===== src/rtl/fifo_up_buffer_if.sv =====
// Handshake and status bundle between a demux lane, its FIFO and the consumer.
interface fifo_up_buffer_if #(
    parameter int unsigned DATA_SIZE = 10,
    parameter int unsigned ADDR_SIZE = 3
);
    logic                   push;
    logic [DATA_SIZE-1:0]   data_in;
    logic                   pop;
    logic [DATA_SIZE-1:0]   data_out;
    logic                   valid_out;
    logic                   full;
    logic                   empty;
    logic                   almost_full;
    logic                   almost_empty;
    logic [ADDR_SIZE:0]     count;
    logic                   error;

    // Producer/consumer side: issues requests, observes data and status.
    modport master (
        output push, data_in, pop,
        input  data_out, valid_out, full, empty,
        input  almost_full, almost_empty, count, error
    );

    // FIFO side: accepts requests, returns data and status.
    modport slave (
        input  push, data_in, pop,
        output data_out, valid_out, full, empty,
        output almost_full, almost_empty, count, error
    );
endinterface


===== src/rtl/fifo_up_buffer.sv =====
// Single-clock FIFO placed after each demux output lane. Stores words in
// order, raises almost_full early enough to absorb the demux push pipeline,
// and records any blocked overflow/underflow attempt in a sticky error flag.
module fifo_up_buffer #(
    parameter int unsigned DATA_SIZE    = 10,
    parameter int unsigned ADDR_SIZE    = 3,
    parameter int unsigned AF_THRESHOLD = 6,
    parameter int unsigned AE_THRESHOLD = 1
) (
    input  logic              clk,
    input  logic              reset,
    fifo_up_buffer_if.slave   bus
);

    localparam int unsigned DEPTH = 1 << ADDR_SIZE;
    localparam int unsigned CNT_W = ADDR_SIZE + 1;

    // Storage and pointers.
    logic [DATA_SIZE-1:0] mem_q [DEPTH];
    logic [DATA_SIZE-1:0] mem_d [DEPTH];
    logic [ADDR_SIZE-1:0] wr_ptr_q, wr_ptr_d;
    logic [ADDR_SIZE-1:0] rd_ptr_q, rd_ptr_d;
    logic [CNT_W-1:0]     count_q,  count_d;

    // Read port and status registers.
    logic [DATA_SIZE-1:0] data_out_q, data_out_d;
    logic                 valid_out_q, valid_out_d;
    logic                 error_q, error_d;

    // Combinational decodes of the registered occupancy.
    logic full_c;
    logic empty_c;
    logic almost_full_c;
    logic almost_empty_c;

    // Request qualification.
    logic push_acc_c;
    logic pop_acc_c;
    logic overflow_c;
    logic underflow_c;

    // Status flags depend only on the registered count.
    always_comb begin
        full_c         = (count_q == CNT_W'(DEPTH));
        empty_c        = (count_q == CNT_W'(0));
        almost_full_c  = (count_q >= CNT_W'(AF_THRESHOLD));
        almost_empty_c = (count_q <= CNT_W'(AE_THRESHOLD));
    end

    // Accept/reject decisions; a pop on a full FIFO makes room for a push.
    always_comb begin
        pop_acc_c   = bus.pop && !empty_c;
        push_acc_c  = bus.push && (!full_c || pop_acc_c);
        overflow_c  = bus.push && full_c && !pop_acc_c;
        underflow_c = bus.pop && empty_c;
    end

    // Next-state computation for pointers, occupancy, read port and error.
    always_comb begin
        mem_d       = mem_q;
        wr_ptr_d    = wr_ptr_q;
        rd_ptr_d    = rd_ptr_q;
        count_d     = count_q;
        data_out_d  = data_out_q;
        valid_out_d = 1'b0;
        error_d     = error_q;

        if (push_acc_c) begin
            mem_d[wr_ptr_q] = bus.data_in;
            wr_ptr_d        = wr_ptr_q + ADDR_SIZE'(1);
        end

        if (pop_acc_c) begin
            data_out_d  = mem_q[rd_ptr_q];
            rd_ptr_d    = rd_ptr_q + ADDR_SIZE'(1);
            valid_out_d = 1'b1;
        end

        case ({push_acc_c, pop_acc_c})
            2'b10:   count_d = count_q + CNT_W'(1);
            2'b01:   count_d = count_q - CNT_W'(1);
            default: count_d = count_q;
        endcase

        if (overflow_c || underflow_c) begin
            error_d = 1'b1;
        end
    end

    // Control registers with synchronous reset; reset wins over push/pop.
    always_ff @(posedge clk) begin
        if (reset) begin
            wr_ptr_q    <= '0;
            rd_ptr_q    <= '0;
            count_q     <= '0;
            data_out_q  <= '0;
            valid_out_q <= 1'b0;
            error_q     <= 1'b0;
        end else begin
            wr_ptr_q    <= wr_ptr_d;
            rd_ptr_q    <= rd_ptr_d;
            count_q     <= count_d;
            data_out_q  <= data_out_d;
            valid_out_q <= valid_out_d;
            error_q     <= error_d;
        end
    end

    // Storage array is not cleared by reset; writes are blocked while in reset.
    always_ff @(posedge clk) begin
        if (!reset) begin
            mem_q <= mem_d;
        end
    end

    // Drive the interface.
    assign bus.data_out     = data_out_q;
    assign bus.valid_out    = valid_out_q;
    assign bus.full         = full_c;
    assign bus.empty        = empty_c;
    assign bus.almost_full  = almost_full_c;
    assign bus.almost_empty = almost_empty_c;
    assign bus.count        = count_q;
    assign bus.error        = error_q;

endmodule

===== src/flat_wrapper.sv =====
// flat-port wrapper written by rule: the top's interface ports become plain ports
module fifo_up_buffer_flat 
#(
    parameter int unsigned DATA_SIZE    = 10,
    parameter int unsigned ADDR_SIZE    = 3,
    parameter int unsigned AF_THRESHOLD = 6,
    parameter int unsigned AE_THRESHOLD = 1
)
  (clk, reset, bus_push, bus_data_in, bus_pop, bus_data_out, bus_valid_out, bus_full, bus_empty, bus_almost_full, bus_almost_empty, bus_count, bus_error);
  fifo_up_buffer_if #(.DATA_SIZE(DATA_SIZE), .ADDR_SIZE(ADDR_SIZE)) bus_i ();
  input  logic clk;
  input  logic reset;
  input wire logic [$bits(bus_i.push)-1:0] bus_push;
  input wire logic [$bits(bus_i.data_in)-1:0] bus_data_in;
  input wire logic [$bits(bus_i.pop)-1:0] bus_pop;
  output wire logic [$bits(bus_i.data_out)-1:0] bus_data_out;
  output wire logic [$bits(bus_i.valid_out)-1:0] bus_valid_out;
  output wire logic [$bits(bus_i.full)-1:0] bus_full;
  output wire logic [$bits(bus_i.empty)-1:0] bus_empty;
  output wire logic [$bits(bus_i.almost_full)-1:0] bus_almost_full;
  output wire logic [$bits(bus_i.almost_empty)-1:0] bus_almost_empty;
  output wire logic [$bits(bus_i.count)-1:0] bus_count;
  output wire logic [$bits(bus_i.error)-1:0] bus_error;
  assign bus_i.push = bus_push;
  assign bus_i.data_in = bus_data_in;
  assign bus_i.pop = bus_pop;
  assign bus_data_out = bus_i.data_out;
  assign bus_valid_out = bus_i.valid_out;
  assign bus_full = bus_i.full;
  assign bus_empty = bus_i.empty;
  assign bus_almost_full = bus_i.almost_full;
  assign bus_almost_empty = bus_i.almost_empty;
  assign bus_count = bus_i.count;
  assign bus_error = bus_i.error;
  fifo_up_buffer #(.DATA_SIZE(DATA_SIZE), .ADDR_SIZE(ADDR_SIZE), .AF_THRESHOLD(AF_THRESHOLD), .AE_THRESHOLD(AE_THRESHOLD)) u_core (.clk(clk), .reset(reset), .bus(bus_i));
endmodule

===== config.mk =====
export PLATFORM = ihp-sg13g2
export DESIGN_NAME = fifo_up_buffer_flat
export DESIGN_NICKNAME = d
export VERILOG_FILES = /design/src/rtl/fifo_up_buffer_if.sv /design/src/rtl/fifo_up_buffer.sv /design/src/flat_wrapper.sv
export SDC_FILE = /design/constraint.sdc
export NUM_CORES = 1
export LEC_CHECK = 0
export BUFFER_PORTS_ARGS = -buffer_cell sg13g2_buf_2
export CORE_MARGIN = 24
export CORE_UTILIZATION = 49
export DETAILED_ROUTE_END_ITERATION = 10
export HOLD_SLACK_MARGIN = 0.06
export PLACE_DENSITY = 0.78
export SLEW_MARGIN = 15
export SYNTH_ARGS = -nofsm -noshare
export SYNTH_HDL_FRONTEND = slang
export SYNTH_SLANG_ARGS = --single-unit

===== constraint.sdc =====
create_clock -name clk -period 1.4 [get_ports clk]
set_clock_uncertainty 0.1 [all_clocks]
set_input_delay 0.21 -clock clk [delete_from_list [all_inputs] [get_ports clk]]
set_output_delay 0.21 -clock clk [all_outputs]
set_load 0.02 [all_outputs]

# After elaboration in Yosys (flattened, before gate mapping)
# Cells that the tools add are included.
# totals
regBits,102
in_bits,14
output_inout_bits,20
elab_cells,51
# classes
addsub,4
order_cmp,5
eq_ne,3
n_mux,8
bitwise,3
reduce_logical,14
# op_table
cell,n
$bwmux W80,1
$bmux W10 S3,1
$demux W10 S3,1
$mux W10,3
$ge A4 B4 Y1 const B,2
$not A3 Y4,2
$pmux W4 S2,1
$add A3 B1 Y3 const B,2
$logic_and A1 B1 Y1,6
$add A4 B1 Y4 const B,1
$eq A4 B4 Y1 const B,1
$ge A4 B3 Y1 const B,1
$le A4 B1 Y1 const B,1
$logic_not A4 Y1,1
$lt A4 B1 Y1 const B,1
$sub A4 B1 Y4 const B,1
$logic_not A1 Y1,3
$eq A2 B1 Y1 const B,1
$eq A2 B2 Y1 const B,1
$logic_or A1 B1 Y1,2
$reduce_and A2 Y1,1
$reduce_bool A2 Y1,1
$mux W1,1
$not A1 Y1,1

# Logic depth before layout (Yosys ltp)
# Gate-level depths: netlist of the first run.
# logic_depth
word_depth,7
ltp_mapped,8

# Worst setup path after synthesis of the first run
# No wires, ideal clock.
# synth_path
path_kind,reg-to-reg
from,"register u_core.count_q[3], in the netlist u_core.bus.count[3]"
to,"register u_core.count_q[1], in the netlist u_core.bus.count[1]"
arrival_ns,1.018
required_time_ns,1.178
path_slack_ns,0.160
stages_incl_launch_ff,8
n_path_buf,3
path_cell_list,dfrbpq_1 buf_8 or4_1 buf_1 and2_1 buf_2 a22oi_1 mux2_1
# synth_between
elab_chain_cells,7
elab_cells_between_ends,11
cone_classes,3 x eq/ne; 1 x mux; 7 x reduce/logical
# synth_rtl
element,line,rtl
start: declaration,fifo_up_buffer.sv:23,"logic [CNT_W-1:0] count_q, count_d;"
start signal: assignment,fifo_up_buffer.sv:102,count_q <= count_d;
$logic_not A4 Y1,fifo_up_buffer.sv:45,empty_c = (count_q == CNT_W'(0));
$logic_not A1 Y1,fifo_up_buffer.sv:52,pop_acc_c = bus.pop && !empty_c;
$logic_and A1 B1 Y1,fifo_up_buffer.sv:52,
$logic_or A1 B1 Y1,fifo_up_buffer.sv:53,push_acc_c = bus.push && (!full_c || pop_acc_c);
$logic_and A1 B1 Y1,fifo_up_buffer.sv:53,
$eq A2 B1 Y1 / $eq A2 B2 Y1 (equally long branches),fifo_up_buffer.sv:79,"case ({push_acc_c, pop_acc_c})"
$pmux W4 S2 / $reduce_bool A2 Y1 (equally long branches),n/a,
# Several ways; a longest one is shown, not always the timed one.
# A chain may end at the register's enable or synchronous reset.

# Final worst setup path of the first run
# layout_path
from,input port bus_pop
to,register u_core.mem_q[77] (netlist bit)
# layout_between
elab_chain_cells,4
# layout_rtl
element,line,rtl
start: declaration,flat_wrapper.sv:15,input wire logic [$bits(bus_i.pop)-1:0] bus_pop;
$logic_and A1 B1 Y1,fifo_up_buffer.sv:52,
$logic_or A1 B1 Y1,fifo_up_buffer.sv:53,
$logic_and A1 B1 Y1,fifo_up_buffer.sv:53,
$reduce_and A2 Y1 (no line),n/a,
end signal: assignment,fifo_up_buffer.sv:112,mem_q <= mem_d;
end: declaration,fifo_up_buffer.sv:19,logic [DATA_SIZE-1:0] mem_q [DEPTH];
# Every way passes these cells.

==> results of run 1 <==
[worst paths after layout]
check | startpoint | endpoint | depth (start not counted)
min reg2reg | u_core.bus.error$_SDFFE_PP0P_ | u_core.bus.error$_SDFFE_PP0P_ | 2
max reg2reg | u_core.bus.count[0]$_SDFFE_PP0P_ | u_core.mem_q[14]$_DFFE_PP_ | 6
min | bus_push | u_core.wr_ptr_q[0]$_SDFFE_PP0P_ | 4
max | bus_pop | u_core.mem_q[77]$_DFFE_PP_ | 7
[per-stage QoR]
stage	setup slack (ns)	hold slack, ns	total power [mW]
2_1_floorplan	0.1604	0.1985	5.320
3_3_place_gp	0.06397	0.1717	5.501
3_5_place_dp	0.03312	0.1784	5.530
4_1_cts	0.01301	0.1284	7.142
5_1_grt	0.007349	0.1415	7.362
6_report	0.05093	0.1429	7.096
[power groups by stage]
stage / clock, mW / combinational (mW) / sequential (mW)
floorplan: 0 / 0.743 / 4.58
global placement: 0 / 0.906 / 4.60
detailed placement: 0 / 0.927 / 4.60
CTS: 1.63 / 0.954 / 4.56
global route: 1.74 / 1.04 / 4.59
finish: 1.59 / 0.950 / 4.56
[cell type report]
class | count | share of cell area
clock buffer | 17 | 0.03759
clock inverter | 10 | 0.005221
inverter | 5 | 0.002611
multi-input combinational | 216 | 0.3213
sequential | 102 | 0.4796
tie | 102 | 0.07101
timing repair buffer | 85 | 0.08267
[metal layers]
metal	track usage	wire, µm	vias up
Metal4	0.0006688	508	2
Metal5	0	3	-
Metal1	-	-	1643
Metal2	0.1561	7813	1390
Metal3	0.09071	5835	77
[flip-flops by register name (all words and copies together), names as in the netlist]
signal                cells
u_core.bus.valid_out      1
u_core.bus.data_out      10
u_core.mem_q             80
u_core.rd_ptr_q           3
u_core.bus.count          4
u_core.bus.error          1
u_core.wr_ptr_q           3
[cell families after synthesis]
family,Yosys count,synth area share
xor+xnor,4,0.006503
mux,103,0.2540
simple gates,64,0.06828
flops,102,0.5596
compound gates,45,0.04633
buf+inv,47,0.06442
other cells,1,0.0008128
[synth_stat cells (6+ instances only)]
cell	n	area share
nor2_1	10	0.0081
mux4_1	20	0.085
buf_8	9	0.024
buf_1	18	0.015
a21oi_1	26	0.026
buf_4	6	0.0098
mux2_1	83	0.17
o21ai_1	17	0.017
buf_2	8	0.0081
nand3_1	6	0.0061
nor3_1	7	0.0071
nor2b_1	14	0.014
dfrbpq_1	102	0.56
[what timing repair did]
action,in CTS,in global routing
hold endpoints to repair,82,0
gates resized for setup,0,11
endpoints found under the setup margin,0,40
hold buffers,12,0
[critical path: cells and delay by family]
kind / cells / cell delay (ns)
mux: 1 / 0.17
simple gates: 2 / 0.27
buf+inv: 4 / 0.82
==> impl_metrics.ini, run 1 <==
[job]
drv_cap = 0

[clock_tree]
cts_buffer_depth = 2
cts_tree = built
root_buffer = buf_4
cts_setup_buffers = 0
h-tree-depth = 4
cts_buffers = 17
clk_pin_slew_worst_paths_ns = 0.04
clock_latency_ns = 0.34
cts.sinks = 102

[logic_synthesis]
syn_area_um2 = 8929
ys_warn_count = 1
synth_ff_type = dfrbpq_1
ys_seq_area_frac = 0.5596
avgSynthCellArea_um2 = 24.40
synthCells = 366
ys_ff_latch = 102
ys_types = 32

[power]
leakage_nw = 528.1
swShare = 0.1728
p_int_mw = 5.869
irDropWorstVdd_mv = 6.780
p_per_area_nw_per_um2 = 680.6
power_frac_comb = 0.134
p_switching_mw = 1.226
pwr-share-seq = 0.643
clockPowerShare = 0.224

[critical_path]
cp_data_arrival_time_ns = 1.47
slowest_stage = dlygate4sd3_1
crit_type = input port to register
rrSetupSlack_ns = 0.09
setup.worst_path.start_class = input port
cpPeakStageDelay_ns = 0.35
crit_top_cell = buf_1
end_kind = register
crit_chain = dlygate4sd3_1 > buf_2 > nand3b_1 > buf_1 > nand4_1 > buf_1 > mux2_1
worstPathMaxFanout = 8
worst_ep_required_time_ns = 1.52

[detailed_routing]
drtAntennaViolNets = 0
dr.pass1.iters = 4
drt-initial-drc-count = 108
post_drt_wl_per_cell_um = 26.37
avgViaCountPerCell = 5.795
num_vias = 3112
drc = 0
wl_mm = 14.16

[worst_hold_path]
hold_path_class = input port to register

[outcome]
violations = max-fanout violations
status = finished, violations left

[cells_and_area]
fillers = 896
layout_common_cells = tiehi (102), dfrbpq_1 (100), mux2_1 (83), buf_2 (48), a21oi_1 (26)
multiInputGateArea_um2 = 3349
antennaDiodeCount = 0
seq_area_um2 = 5000
postLayoutCellArea_um2 = 10430
drive_above_1_share = 0.1378
fin_nets = 543
stdcell_count = 537
syn2layout_area_growth_pct = 16.76
layout_commonest_cell = tiehi
post-route-util = 0.5842

[timing]
slew-limit-headroom = 0.9003
slew_violations = 0
tightest_slew_ns = 0.2500
period_minus_slack_ns = 1.349
fmax_mhz = 741.2
drv_fanout = 1
setup_violations = 0
hold_viol = 0
fin_tns_setup_ns = 0
rsz0062_at_grt = false
period_share = 0.9636

[die]
core-area_um2 = 17840
taps = 0
die_y_um = 183.0
row_count = 35
initial_core_util = 0.5004
ios = 34
fp.dieArea_um2 = 33480
die_width_um = 183.0

[global_route]
grt_pass1_vias = 3324
grt_pass1_wl_mm = 22.56
grt-ovfl-total = 0
antenna_found_initial = 0
grt_max_degree = 17
grt_usage = 0.06001

[placed_design]
placed_area_um2 = 9771
post-dp-hpwl_mm = 10.67
io_buffers = 33
routabilityCongestion = 0.4874
dp_cells = 499
(Power assumes the default switching activity.)
==> inputs of run 2 (changes only) <==
Settings changed: CTS_BUF_LIST set to sg13g2_buf_4 sg13g2_buf_8, TNS_END_PERCENT set to 20.
==> impl_metrics.ini, run 2 (same netlist as run 1, synthesis figures left out) <==
[timing]
period_minus_slack_ns = 1.373
fmax_mhz = 728.1
slew-limit-headroom = 0.8995
rsz0062_at_grt = true
tightest_slew_ns = 0.2521
period_share = 0.9810
slew_violations = 0
finalHoldWorstSlack_ns = 0.1411
worst_slack_ns = 0.02653
hold_viol = 0
setup_violations = 0
drv_fanout = 1

[detailed_routing]
num_vias = 3126
drt-initial-drc-count = 123
drtAntennaViolNets = 0
wl_metal3_mm = 5.857
drc = 0
wl_metal4_um = 508
dr.pass1.iters = 4
avgViaCountPerCell = 5.810
wl_mm = 14.17
metal2_length_mm = 7.802
post_drt_wl_per_cell_um = 26.34

[placed_design]
post-dp-hpwl_mm = 10.67
dp_cells = 499
pre_cts_ws_ns = 0.03312
io_buffers = 33
routabilityCongestion = 0.4874
placed_area_um2 = 9771

[power]
power_frac_comb = 0.134
fin_total_pwr_mw = 7.098
p_int_mw = 5.873
p_switching_mw = 1.225
swShare = 0.1725
leakage_nw = 527.3
pwr-share-seq = 0.642
clockPowerShare = 0.223
p_per_area_nw_per_um2 = 680.5
irDropWorstVdd_mv = 6.802

[cells_and_area]
fin_nets = 544
largest_register_ffs = 80
drive_above_1_share = 0.1357
layout_common_cells = tiehi (102), dfrbpq_1 (100), mux2_1 (83), buf_2 (47), a21oi_1 (26)
stdcell_count = 538
fillers = 899
syn2layout_area_growth_pct = 16.83
layout_commonest_cell = tiehi
antennaDiodeCount = 0
postLayoutCellArea_um2 = 10430
largest-register = u_core.mem_q

[global_route]
grt_max_degree = 17
grt_usage = 0.06001
grt_pass1_vias = 3324
antenna_found_initial = 0
grt_pass1_wl_mm = 22.56
grt-ovfl-total = 0

[critical_path]
rr_startpoint = u_core.bus.count[0]$_SDFFE_PP0P_
worst_ep_required_time_ns = 1.53
reg2reg_depth = 5
crit_type = input port to register
crit_start = reset
worstPathMaxFanout = 5
cp_data_arrival_time_ns = 1.50
end_kind = register
setup.worst_path.start_class = input port

[clock_tree]
root_buffer = buf_4
clock_latency_ns = 0.34
h-tree-depth = 4
cts_tree = built
cts.sinks = 102
cts_buffer_depth = 2
cts_buffers = 17
clk_pin_slew_worst_paths_ns = 0.04
cts_setup_buffers = 0

[outcome]
violations = max-fanout violations
status = finished, violations left

[worst_hold_path]
hold_depth = 4
hold_path_class = input port to register
hp-start = bus_push

[die]
ios = 34
die_width_um = 183.0
die_y_um = 183.0
core-area_um2 = 17840
taps = 0
row_count = 35
fp.dieArea_um2 = 33480
initial_core_util = 0.5004

[job]
drv_cap = 0
## run 2: what timing repair did
action                                  CTS  global route
hold buffers                             12             0
resized for setup                         0            10
endpoints found under the setup margin    0            40
hold endpoints to repair                 82             0
## run 2: layout make-up
| class | instances | area, µm² | area share |
|---|---|---|---|
| clock buffer | 17 | 391.9 | 0.03757 |
| clock inverter | 10 | 54.43 | 0.005218 |
| inverter | 5 | 27.22 | 0.002609 |
| multi-input combinational | 216 | 3349 | 0.3211 |
| sequential | 102 | 5000 | 0.4794 |
| tie | 102 | 740.3 | 0.07097 |
| timing repair buffer | 86 | 867.3 | 0.08314 |
## run 2: final timing paths
kind / slack (ns) / to
worst min register to register: 0.18 / u_core.bus.error$_SDFFE_PP0P_
worst max-delay path: 0.03 / u_core.mem_q[35]$_DFFE_PP_
worst max register to register: 0.09 / u_core.mem_q[35]$_DFFE_PP_
worst min-delay path: 0.14 / u_core.wr_ptr_q[0]$_SDFFE_PP0P_
## run 2: through the flow
step / setup TNS (ns) / util
after detailed placement: 0 / 0.5475
after floorplan: 0 / -
final: 0 / 0.5845
after global placement: 0 / 0.5475
after CTS: 0 / 0.5835
after global routing: -0.01387 / 0.5845
## run 2: worst max-delay path, cell delays in order
cell and delay (ns):
dlygate4sd3_1 0.36, buf_2 0.10, nor2_1 0.09, nand2_1 0.09, nor4_1 0.20, buf_1 0.25, mux2_1 0.21
## run 2: layer usage
layer   share of wire  up-vias  GRT usage
Metal5       0.000071        -          0
Metal2           0.55     1405     0.1561
Metal4          0.036        2  0.0006688
Metal1              -     1645          -
Metal3           0.41       74    0.09071
## run 2: power groups by stage
stage / Clock (mW) / Sequential, mW / Combinational, mW
floorplan: 0 / 4.58 / 0.743
global placement: 0 / 4.60 / 0.906
detailed placement: 0 / 4.60 / 0.927
CTS: 1.63 / 4.56 / 0.954
global route: 1.74 / 4.59 / 1.04
finish: 1.59 / 4.56 / 0.954
==> inputs of run 3 (changes only) <==
Settings changed: CORE_MARGIN 24 to 22.
==> impl_metrics.ini, run 3 (same netlist as run 1, synthesis figures left out) <==
[outcome]
status = finished, violations left
violations = max-fanout violations

[critical_path]
worstPathMaxFanout = 5
cp_data_arrival_time_ns = 1.04
rr_startpoint = u_core.bus.count[0]$_SDFFE_PP0P_
rrSetupSlack_ns = 0.07
setup.worst_path.start_class = register
reg2reg_depth = 6
worst_ep_required_time_ns = 1.09
crit_type = register to output port
regToRegEndpoint = u_core.bus.data_out[0]$_SDFFE_PP0P_
end_kind = output port

[placed_design]
routabilityCongestion = 0.4629
post-dp-hpwl_mm = 11.07
dp_cells = 511
io_buffers = 33

[global_route]
grt_pass1_vias = 3320
grt_pass1_wl_mm = 22.61
grt_max_degree = 17
grt_usage = 0.06375
grt-ovfl-total = 0
antenna_found_initial = 0

[detailed_routing]
drc = 0
drt-initial-drc-count = 130
wl_metal4_um = 302
wl_metal3_mm = 6.013
dr.pass1.iters = 4
num_vias = 3139
post_drt_wl_per_cell_um = 26.31
wl_mm = 14.44
avgViaCountPerCell = 5.718
drtAntennaViolNets = 0
metal2_length_mm = 8.129

[power]
leakage_nw = 525.7
irDropWorstVdd_mv = 5.988
p_per_area_nw_per_um2 = 675.7

[clock_tree]
root_buffer = buf_4
cts_buffer_depth = 2
cts_tree = built
cts.sinks = 102
cts_buffers = 17
h-tree-depth = 4
clk_pin_slew_worst_paths_ns = 0.04
clock_latency_ns = 0.34

[timing]
finalHoldWorstSlack_ns = 0.1219
rsz0062_at_grt = true
period_share = 0.9676
fmax_mhz = 738.2
slew-limit-headroom = 0.8980
setup_violations = 0
period_minus_slack_ns = 1.355
tightest_slew_ns = 0.2556
hold_viol = 0
drv_fanout = 1
slew_violations = 0

[cells_and_area]
drive_above_1_share = 0.1275
post-route-util = 0.5896
layout_common_cells = dfrbpq_1 (102), tiehi (102), mux2_1 (83), buf_2 (42), buf_1 (37)
largest_register_ffs = 80
seq_area_um2 = 4997
largest-register = u_core.mem_q
syn2layout_area_growth_pct = 17.84
stdcell_count = 549
fillers = 880
fin_nets = 555
multiInputGateArea_um2 = 3360
antennaDiodeCount = 0

[die]
initial_core_util = 0.5004
die_y_um = 179.0
core-area_um2 = 17840
row_count = 35
fp.dieArea_um2 = 32040
taps = 0
ios = 34
die_width_um = 179.0

[worst_hold_path]
hold_end = u_core.wr_ptr_q[0]$_SDFFE_PP0P_
hold_depth = 4
hp-start = bus_push
hold_path_class = input port to register

[job]
drv_cap = 0
run 3: cell types whose count changed in the layout (fill, tap and decap cells not counted), sizes merged:
cell,change
buf,+11
run 3: metrics by stage:
step	instance area [µm²]	power (mW)	TNS [ns]	setup WS, ns
6_report	10520	7.109	0	0.04540
3_3_place_gp	9841	5.495	0	0.07883
4_1_cts	10480	7.152	0	0.006672
2_1_floorplan	9662	5.320	0	0.1604
3_5_place_dp	9849	5.535	0	0.02664
5_1_grt	10520	7.345	-0.1705	-0.05804
run 3: critical path, stage by stage (launching register included):
cell and delay [ns]:
dfrbpq_1 0.19, buf_1 0.10, or4_1 0.27, inv_1 0.05, buf_2 0.10
run 3: report_power, final:
part / internal (mW) / switching [mW]
registers: 4.42 / 0.132
clock network: 0.885 / 0.717
logic: 0.565 / 0.394
total: 5.87 / 1.24
run 3: final cells by class:
type | count | area share
Multi-Input combinational cell | 216 | 0.3194
Sequential cell | 102 | 0.4749
Tie cell | 102 | 0.07036
Inverter | 5 | 0.002587
Timing Repair Buffer | 97 | 0.09036
Clock buffer | 17 | 0.03725
Clock inverter | 10 | 0.005173
run 3: worst max-delay path by stage:
stage / startpoint / end / slack [ns]
global route: u_core.bus.count[0]$_SDFFE_PP0P_ / bus_empty / -0.06
floorplan: u_core.bus.count[3]$_SDFFE_PP0P_ / u_core.bus.count[1]$_SDFFE_PP0P_ / 0.16
global placement: u_core.bus.count[0]$_SDFFE_PP0P_ / u_core.mem_q[22]$_DFFE_PP_ / 0.08
CTS: u_core.bus.count[0]$_SDFFE_PP0P_ / u_core.mem_q[22]$_DFFE_PP_ / 0.007
finish: u_core.bus.count[0]$_SDFFE_PP0P_ / bus_empty / 0.05
detailed placement: u_core.bus.count[0]$_SDFFE_PP0P_ / u_core.mem_q[22]$_DFFE_PP_ / 0.03
run 3: what timing repair did:
| action | 4_1_cts | 5_1_grt |
|---|---|---|
| resized for setup | 0 | 10 |
| setup endpoints to repair | 1 | 47 |
| hold buffers | 12 | 0 |
| hold endpoints to repair | 85 | 0 |
| setup buffers | 0 | 0 |
run 3: per-layer routing:
metal	vias to the layer above	GRT usage	share of wire
Metal3	48	0.09493	0.42
Metal2	1417	0.1681	0.56
Metal4	0	0.0008649	0.021
Metal5	-	0	0
Metal1	1674	-	-
